<file path="src/rtl/write_back_stage.sv">
// Write-back stage: result select into a 2-entry in-order buffer feeding the register file.
// Optional macro WB_LOAD_EXT_EN enables byte/half load extension on the memory path.
module write_back_stage #(
    parameter int DATA_W  = 32,
    parameter int ADDR_W  = 5,
    parameter int RET_INC = 1
) (
    input  logic              iClk,
    input  logic              iRst_n,
    input  logic              iValid,
    output logic              oReady,
    input  logic [DATA_W-1:0] iMemData,
    input  logic [DATA_W-1:0] iExuData,
    input  logic              iMemToReg,
    input  logic              iRetCmd,
    input  logic [1:0]        iLoadSize,
    input  logic              iLoadSigned,
    input  logic [ADDR_W-1:0] iWrAddr,
    output logic              oWrEn,
    input  logic              iWrAck,
    output logic [ADDR_W-1:0] oWrAddr,
    output logic [DATA_W-1:0] oWriteData,
    output logic [1:0]        oOccupancy
);

    localparam logic [1:0] S_EMPTY = 2'd0;
    localparam logic [1:0] S_ONE   = 2'd1;
    localparam logic [1:0] S_FULL  = 2'd2;

    logic [1:0]        r_occ;
    logic [DATA_W-1:0] r_data [2];
    logic [ADDR_W-1:0] r_addr [2];

    logic              w_accept;
    logic              w_ack;
    logic              w_slot;
    logic [DATA_W-1:0] w_mem;
    logic [DATA_W-1:0] w_result;

    // Return-address increment wraps modulo 2^DATA_W; the carry is dropped.
    function automatic logic [DATA_W-1:0] f_ret_add(input logic [DATA_W-1:0] d);
        return d + DATA_W'(RET_INC);
    endfunction

`ifdef WB_LOAD_EXT_EN
    function automatic logic [DATA_W-1:0] f_load_ext(
        input logic [DATA_W-1:0] d,
        input logic [1:0]        size,
        input logic              sgn
    );
        case (size)
            2'b00:   return {{(DATA_W-8){sgn & d[7]}}, d[7:0]};
            2'b01:   return {{(DATA_W-16){sgn & d[15]}}, d[15:0]};
            default: return d;
        endcase
    endfunction

    assign w_mem = f_load_ext(iMemData, iLoadSize, iLoadSigned);
`else
    logic w_unused_load;
    assign w_unused_load = ^{iLoadSize, iLoadSigned};
    assign w_mem         = iMemData;
`endif

    assign w_result = iMemToReg ? w_mem :
                      iRetCmd   ? f_ret_add(iExuData) : iExuData;

    assign oReady   = (r_occ != S_FULL) || iWrAck;
    assign w_accept = iValid && oReady;
    assign w_ack    = iWrAck && (r_occ != S_EMPTY);
    // New entry lands behind whatever survives this cycle's ack.
    assign w_slot   = (r_occ == S_FULL) || ((r_occ == S_ONE) && !w_ack);

    always_ff @(posedge iClk or negedge iRst_n) begin
        if (!iRst_n) begin
            r_occ <= S_EMPTY;
        end else begin
            case ({w_accept, w_ack})
                2'b10:   r_occ <= r_occ + 2'd1;
                2'b01:   r_occ <= r_occ - 2'd1;
                default: r_occ <= r_occ;
            endcase
        end
    end

    // Payload storage carries no reset; outputs are masked by occupancy instead.
    always_ff @(posedge iClk) begin
        if (w_ack) begin
            r_data[0] <= r_data[1];
            r_addr[0] <= r_addr[1];
        end
        if (w_accept) begin
            r_data[w_slot] <= w_result;
            r_addr[w_slot] <= iWrAddr;
        end
    end

    assign oWrEn      = (r_occ != S_EMPTY);
    assign oOccupancy = r_occ;
    assign oWrAddr    = oWrEn ? r_addr[0] : '0;
    assign oWriteData = oWrEn ? r_data[0] : '0;

endmodule
</file>
<file path="config.mk">
export PLATFORM = asap7
export DESIGN_NAME = write_back_stage
export DESIGN_NICKNAME = d
export VERILOG_FILES = /design/src/rtl/write_back_stage.sv
export SDC_FILE = /design/constraint.sdc
export NUM_CORES = 1
export LEC_CHECK = 0
export BUFFER_PORTS_ARGS = -buffer_cell BUFx3_ASAP7_75t_R
export CORE_MARGIN = 1.2
export CORE_UTILIZATION = 44
export CORNER = BC
export DETAILED_ROUTE_END_ITERATION = 10
export PLACE_DENSITY = 0.68
export SYNTH_ARGS = -nofsm -noshare
export SYNTH_HDL_FRONTEND = slang
export SYNTH_SLANG_ARGS = --single-unit
</file>
<file path="constraint.sdc">
# times in ps, capacitances in fF
create_clock -name iClk -period 230 [get_ports iClk]
set_input_delay 23 -clock iClk [delete_from_list [all_inputs] [get_ports iClk]]
set_output_delay 23 -clock iClk [all_outputs]
set_load 2 [all_outputs]
</file>
==> flow_summary.yaml, run 1 <==
run_status:
  run_status: "finished clean"
clock_network:
  max-clock-path-buffers: 2
  clk_latency_ps: 48
  htreeDepth: 3
  cts.sink_count: 76
  cts_buf_count: 9
  tritoncts: "built"
  clock-root-buffer: "BUFx4_ASAP7_75t_R"
  path_clk_slew_ps: 21
flow_run:
  number_of_max_cap_violations: 0
sta:
  clock.fmax_mhz: 4470
  setup_viol: 0
  period_share_pct: 97.2
  worst_slew_pin_slew_ps: 70.8
  hold_viol_final: 0
  grt_setup_unrepaired: "false"
  slew_viol_final: 0
  setup_total_negative_slack_ps: 0
  fin_worst_skew_ps: 2.47
  minimum_setup_slack_in_the_final_design_ps: 6.53
  fin_crit_ps: 223
  max_slew_margin_pct: 77.9
floorplanning:
  initial_core_util_pct: 45.8
  die_outline_area_um2: 224
  die_width_um: 15.0
  core.rowCount: 45
  i_o_pin_cnt: 119
  core_area_um2: 152
  die_h_um: 15.0
critical_path:
  path_max_fanout: 37
  regToRegSetupSlack_ps: 11
  slowest_stage: "DFFASRHQNx1_ASAP7_75t_R"
  path_cells: "AND2x2, BUFx10, NOR2x1, BUFx3"
  worst-path-stages: 4
  critical_path_buf_inv_count: 2
  timing.critical_path.to: "oWriteData[15]"
  worst_r2r_startpoint: "oOccupancy[1]$_DFFE_PN0P_"
  path_delay_family: "flip-flops"
  timing.reg2reg.worst_path_depth: 6
  endpoint_kind: "output pin"
  worst_setup_path_start_kind: "register"
  cp_slowest_stage_delay_ps: 56
  worst_ep_required_time_ps: 207
  worst_setup_path_startpoint: "oOccupancy[0]$_DFFE_PN0P_"
  r2r_end: "r_data[1][22]$_DFFE_PP_"
  crit_arrival_ps: 200
  critPathKind: "register to output pin"
synthesis:
  synth.yosys.seq_area_share_pct: 32.2
  synthesized_area_per_cell_um2: 0.123
  synth.lib_cells_used.distinct: 38
  ys_warn_count: 1
  yosys_register_bits: 76
  yosys.area_share.xor_xnor_pct: 6.31
  yosys.area_share.simple_pct: 29.6
  synthAdderAreaFrac_pct: 0
  synthesis.instances: 564
  netlist_area_um2: 69.4
  synth_comb_area_leader: "simple AND/OR/NAND/NOR gates"
  synth_compound_area_share_pct: 24.7
finish:
  drive_above_1_share_pct: 46.6
  layout.filler_cells: 839
  num_antenna_cells: 0
  design.final.nets: 773
  top_library_cells_by_usage_in_the_layout_fill_and_taps_aside: "129 x BUFx3_ASAP7_75t_R, 74 x DFFHQNx1_ASAP7_75t_R, 70 x AO21x1_ASAP7_75t_R, 47 x NAND2x1_ASAP7_75t_R, 44 x OA211x2_ASAP7_75t_R"
  area_growth_pct: 22.5
  mostFrequentLayoutCell: "BUFx3_ASAP7_75t_R"
power:
  combinationalPowerShare_pct: 50.4
  switching_share_pct: 35.3
  vdd_ir_drop_max_mv: 7.61
  power_report.internal_total_mw: 2.01
  total_leakage_power_nw: 53.4
  power_switching_mw: 1.10
  sequentialPowerShare_pct: 36.2
  powerDensity_mw_per_mm2: 36600
  clockPowerShare_pct: 13.3
drt:
  detail_route.wl_per_cell_um: 2.03
  remaining_drc_errors: 0
  num_vias: 5606
  routed_wl_um: 1610
  drt_first_pass_iters: 4
  drt-vias-per-instance: 7.10
  drt.antenna.violating_nets: 0
  detail_route.iter0.violations: 104
placed_design:
  placement.io_buffers: 115
  gp_congestion: 0.553
  detailedPlace.worstSlack_ps: 8.08
  dp_hpwl_um: 1210
worst_hold_path:
  hold_depth: 3
  hp-class: "input port to register"
  hold_path_startpoint: "iExuData[30]"
global_routing:
  grt_max_degree: 38
  grt_pass1_vias: 5245
  grt_first_pass_wirelength_um: 2540
  overflow: 0
  tot_gr_track_use_pct: 8.63
worst min path at each step:
stage	end	slack [ps]
final	r_data[1][30]$_DFFE_PP_	2
after floorplan	oOccupancy[0]$_DFFE_PN0P_	6
after CTS	r_data[1][30]$_DFFE_PP_	0.5
after global routing	r_data[1][30]$_DFFE_PP_	1
after global placement	oOccupancy[0]$_DFFE_PN0P_	15
after detailed placement	oOccupancy[0]$_DFFE_PN0P_	15
through the flow:
stage / total power [mW] / hold WS [ps] / instance area [µm²] / utilization (%) / cells
2_1_floorplan: 2.32 / 6.10 / 69.4 / - / 565
3_3_place_gp: 2.68 / 15.4 / 80.4 / 53.0 / 746
3_5_place_dp: 2.69 / 15.5 / 80.4 / 53.0 / 746
4_1_cts: 3.11 / 0.459 / 84.8 / 55.9 / 789
5_1_grt: 3.21 / 1.13 / 84.9 / 56.0 / 790
6_report: 3.10 / 1.89 / 84.9 / 56.0 / 790
power groups by stage:
stage	combinational [mW]	sequential [mW]	clock [mW]
2_1_floorplan	1.19	1.13	0
3_3_place_gp	1.52	1.15	0
3_5_place_dp	1.53	1.15	0
4_1_cts	1.57	1.13	0.416
5_1_grt	1.64	1.14	0.432
6_report	1.57	1.12	0.414
worst register-to-register path: stages, from the launching register on:
cell and delay [ps]:
DFFASRHQNx1_ASAP7_75t_R 46, BUFx3_ASAP7_75t_R 21, INVx2_ASAP7_75t_R 12, AND3x1_ASAP7_75t_R 25, OA21x2_ASAP7_75t_R 44, NAND2x1_ASAP7_75t_R 36, OA211x2_ASAP7_75t_R 35
what timing repair did:
item                                    4_1_cts  5_1_grt
endpoints found under the hold margin        23        0
resized for setup                             4        1
hold buffers                                 26        0
setup buffers                                 1        1
pin swaps                                     0        0
endpoints found under the setup margin       37       26
cell usage after synthesis:
library cell / count / area (µm²)
AND2x2_ASAP7_75t_R: 43 / 3.76
XNOR2x2_ASAP7_75t_R: 7 / 1.12
AND4x1_ASAP7_75t_R: 16 / 1.63
AND5x1_ASAP7_75t_R: 6 / 0.700
BUFx6f_ASAP7_75t_R: 3 / 0.437
OR4x1_ASAP7_75t_R: 2 / 0.204
BUFx2_ASAP7_75t_R: 29 / 2.11
TIEHIx1_ASAP7_75t_R: 1 / 0.0437
OAI21x1_ASAP7_75t_R: 8 / 0.933
NOR2x1_ASAP7_75t_R: 37 / 3.24
NAND3x1_ASAP7_75t_R: 1 / 0.160
AOI211x1_ASAP7_75t_R: 2 / 0.350
OR3x1_ASAP7_75t_R: 13 / 1.14
AO211x2_ASAP7_75t_R: 1 / 0.233
BUFx3_ASAP7_75t_R: 7 / 0.612
INVx2_ASAP7_75t_R: 2 / 0.117
NAND2x1_ASAP7_75t_R: 47 / 4.11
INVx3_ASAP7_75t_R: 1 / 0.0729
AND4x2_ASAP7_75t_R: 8 / 0.933
AO221x1_ASAP7_75t_R: 8 / 1.17
INVx1_ASAP7_75t_R: 37 / 1.62
AO221x2_ASAP7_75t_R: 3 / 0.481
AO21x2_ASAP7_75t_R: 2 / 0.204
NAND2x2_ASAP7_75t_R: 1 / 0.146
OR2x2_ASAP7_75t_R: 9 / 0.787
AO21x1_ASAP7_75t_R: 70 / 6.12
AND3x1_ASAP7_75t_R: 39 / 3.41
AOI221x1_ASAP7_75t_R: 1 / 0.204
XOR2x1_ASAP7_75t_R: 3 / 0.525
AO22x1_ASAP7_75t_R: 2 / 0.262
AOI21x1_ASAP7_75t_R: 4 / 0.467
DFFHQNx1_ASAP7_75t_R: 74 / 21.6
OA211x2_ASAP7_75t_R: 44 / 5.13
OA21x2_ASAP7_75t_R: 11 / 1.12
XOR2x2_ASAP7_75t_R: 17 / 2.73
DFFASRHQNx1_ASAP7_75t_R: 2 / 0.758
AND5x2_ASAP7_75t_R: 1 / 0.292
OA31x2_ASAP7_75t_R: 2 / 0.437
metal layers:
| layer | wire length [µm] | GRT usage (%) | up-vias |
|---|---|---|---|
| M7 | 0 | 0 | - |
| M6 | 0 | 0 | 0 |
| M4 | 153 | 2.47 | 79 |
| M3 | 723 | 16.1 | 341 |
| M1 | - | - | 2232 |
| M5 | 77 | 3.14 | 0 |
| M2 | 653 | 20.5 | 2954 |
layout make-up:
class	count	area [µm²]	area share [%]
clock inverters	5	0.802	0.944
clock buffers	11	1.59	1.87
flip-flops and latches	76	22.3	26.3
tie cells	2	0.0875	0.103
multi-input cells	408	42.0	49.5
well taps	90	2.62	3.09
inverters	40	1.81	2.13
repair buffers	158	13.7	16.1
cell families (layout without fill, tap and decap cells):
logic type / Yosys count / in the layout
AND/OR/NAND/NOR: 223 / 223
AO/OA/AOI/OAI: 158 / 158
buffers and inverters: 79 / 214
flip-flops: 76 / 76
XOR/XNOR: 27 / 27
other: 1 / 2
sequential cells by signal (all words and copies together), names as in the netlist:
| name | count |
|---|---|
| oOccupancy | 2 |
| r_data | 64 |
| r_addr | 10 |
Power figures use the tool's default switching activity.
==> run 2: changes to the inputs <==
- CTS_BUF_LIST: not set -> BUFx4_ASAP7_75t_R BUFx8_ASAP7_75t_R
==> run 2 against run 1 <==
Critical path depth did not move. Power fell by 2.7%. Clock skew fell by 0.064 ps. Hold slack got worse by 0.30 ps. Critical path type unchanged.
==> flow_summary.yaml, run 2 (synthesized netlist as in run 1, its figures left out) <==
sta:
  max_slew_margin_pct: 77.9
  grt_setup_unrepaired: "false"
  setup_viol: 0
  minimum_setup_slack_in_the_final_design_ps: 6.83
  setup_total_negative_slack_ps: 0
  slew_viol_final: 0
  period_share_pct: 97.0
  worst_slew_pin_slew_ps: 70.7
  fin_hold_ws_ps: 1.60
  fin_crit_ps: 223
  hold_viol_final: 0
  clock.fmax_mhz: 4480
  fin_worst_skew_ps: 2.40
floorplanning:
  core_area_um2: 152
  die_width_um: 15.0
  initial_core_util_pct: 45.8
  core.rowCount: 45
  die_outline_area_um2: 224
  die_h_um: 15.0
  i_o_pin_cnt: 119
global_routing:
  grt_first_pass_wirelength_um: 2540
  m2_usage_pct: 20.5
  tot_gr_track_use_pct: 8.63
  use_m4_pct: 2.47
  overflow: 0
  m3_usage_pct: 16.1
  grt_max_degree: 38
  grt_pass1_vias: 5239
  grt_most_used_layer: "M2"
finish:
  top_library_cells_by_usage_in_the_layout_fill_and_taps_aside: "129 x BUFx3_ASAP7_75t_R, 74 x DFFHQNx1_ASAP7_75t_R, 70 x AO21x1_ASAP7_75t_R, 47 x NAND2x1_ASAP7_75t_R, 44 x OA211x2_ASAP7_75t_R"
  post_layout_nonfiller_instances: 790
  num_antenna_cells: 0
  finalInstanceArea_um2: 84.4
  area_growth_pct: 21.7
  max_ffs_per_register: 64
  top_register: "r_data"
  design.final.nets: 773
  final_util_pct: 55.7
  mostFrequentLayoutCell: "BUFx3_ASAP7_75t_R"
  drive_above_1_share_pct: 46.6
clock_network:
  cts.sink_count: 76
  tritoncts: "built"
  path_clk_slew_ps: 21
  htreeDepth: 3
  max-clock-path-buffers: 2
  clock-root-buffer: "BUFx4_ASAP7_75t_R"
  clk_latency_ps: 48
  cts_buf_count: 9
placed_design:
  gp_congestion: 0.553
  dp_hpwl_um: 1210
  postPlaceCellArea_um2: 80.4
  detailedPlace.worstSlack_ps: 8.08
  placedCellCount: 746
  placement.io_buffers: 115
drt:
  num_vias: 5607
  detail_route.wl_per_cell_um: 2.04
  drt.antenna.violating_nets: 0
  drt-vias-per-instance: 7.10
  routed_wl_um: 1610
  drt_first_pass_iters: 4
  remaining_drc_errors: 0
  detail_route.iter0.violations: 101
critical_path:
  crit_arrival_ps: 200
  critPathKind: "register to output pin"
  worst_setup_path_start_kind: "register"
  worst_ep_required_time_ps: 207
  path_max_fanout: 37
  endpoint_kind: "output pin"
power:
  vdd_ir_drop_max_mv: 7.47
  power_mw: 3.02
  total_leakage_power_nw: 52.8
  powerDensity_mw_per_mm2: 35800
flow_run:
  number_of_max_cap_violations: 0
worst_hold_path:
  hp-class: "input port to register"
run_status:
  run_status: "finished clean"
run 2: worst paths after layout:
path / depth (start not counted) / to / slack, ps / start
min in group asynchronous: 5 / oOccupancy[0]$_DFFE_PN0P_ / 9 / iRst_n
setup reg to reg: 6 / r_data[1][21]$_DFFE_PP_ / 9 / oOccupancy[1]$_DFFE_PN0P_
hold / removal: 3 / r_data[1][30]$_DFFE_PP_ / 2 / iExuData[30]
setup / recovery: 4 / oWriteData[15] / 7 / oOccupancy[0]$_DFFE_PN0P_
max in group asynchronous: 5 / oOccupancy[1]$_DFFE_PN0P_ / 207 / iRst_n
hold reg to reg: 1 / r_data[1][19]$_DFFE_PP_ / 42 / r_data[1][19]$_DFFE_PP_
run 2: power breakdown:
group	leakage, nW	internal [mW]	switching [mW]
Sequential	11.6	0.958	0.166
Clock	1.27	0.119	0.211
Combinational	40.0	0.849	0.717
run 2: final cells by class:
class | instances | area [µm²]
Multi-Input combinational cell | 408 | 42.0
Sequential cell | 76 | 22.3
Tap cell | 90 | 2.62
Timing Repair Buffer | 158 | 13.7
Inverter | 40 | 1.81
Clock buffer | 9 | 0.919
Tie cell | 2 | 0.0875
Fill cell | 842 | 67.2
Clock inverter | 7 | 0.948
run 2: timing repair:
| action | CTS | global route |
|---|---|---|
| resized for setup | 4 | 1 |
| endpoints found under the setup margin | 37 | 26 |
| setup buffers | 1 | 1 |
| cloned | 0 | 0 |
| hold buffers | 26 | 0 |
| endpoints found under the hold margin | 23 | 0 |
run 2: worst max-delay path, stage by stage, from the launching register on:
cell	delay, ps
DFFASRHQNx1_ASAP7_75t_R	56
AND2x2_ASAP7_75t_R	26
BUFx10_ASAP7_75t_R	25
NOR2x1_ASAP7_75t_R	16
BUFx3_ASAP7_75t_R	17
run 2: routing by layer:
layer,vias up,wire length [µm],part of all wire (%)
M1,2231,-,-
M2,2974,665,41
M3,325,726,45
M4,77,142,8.8
M5,0,77,4.8
M6,0,0,0
M7,-,0,0
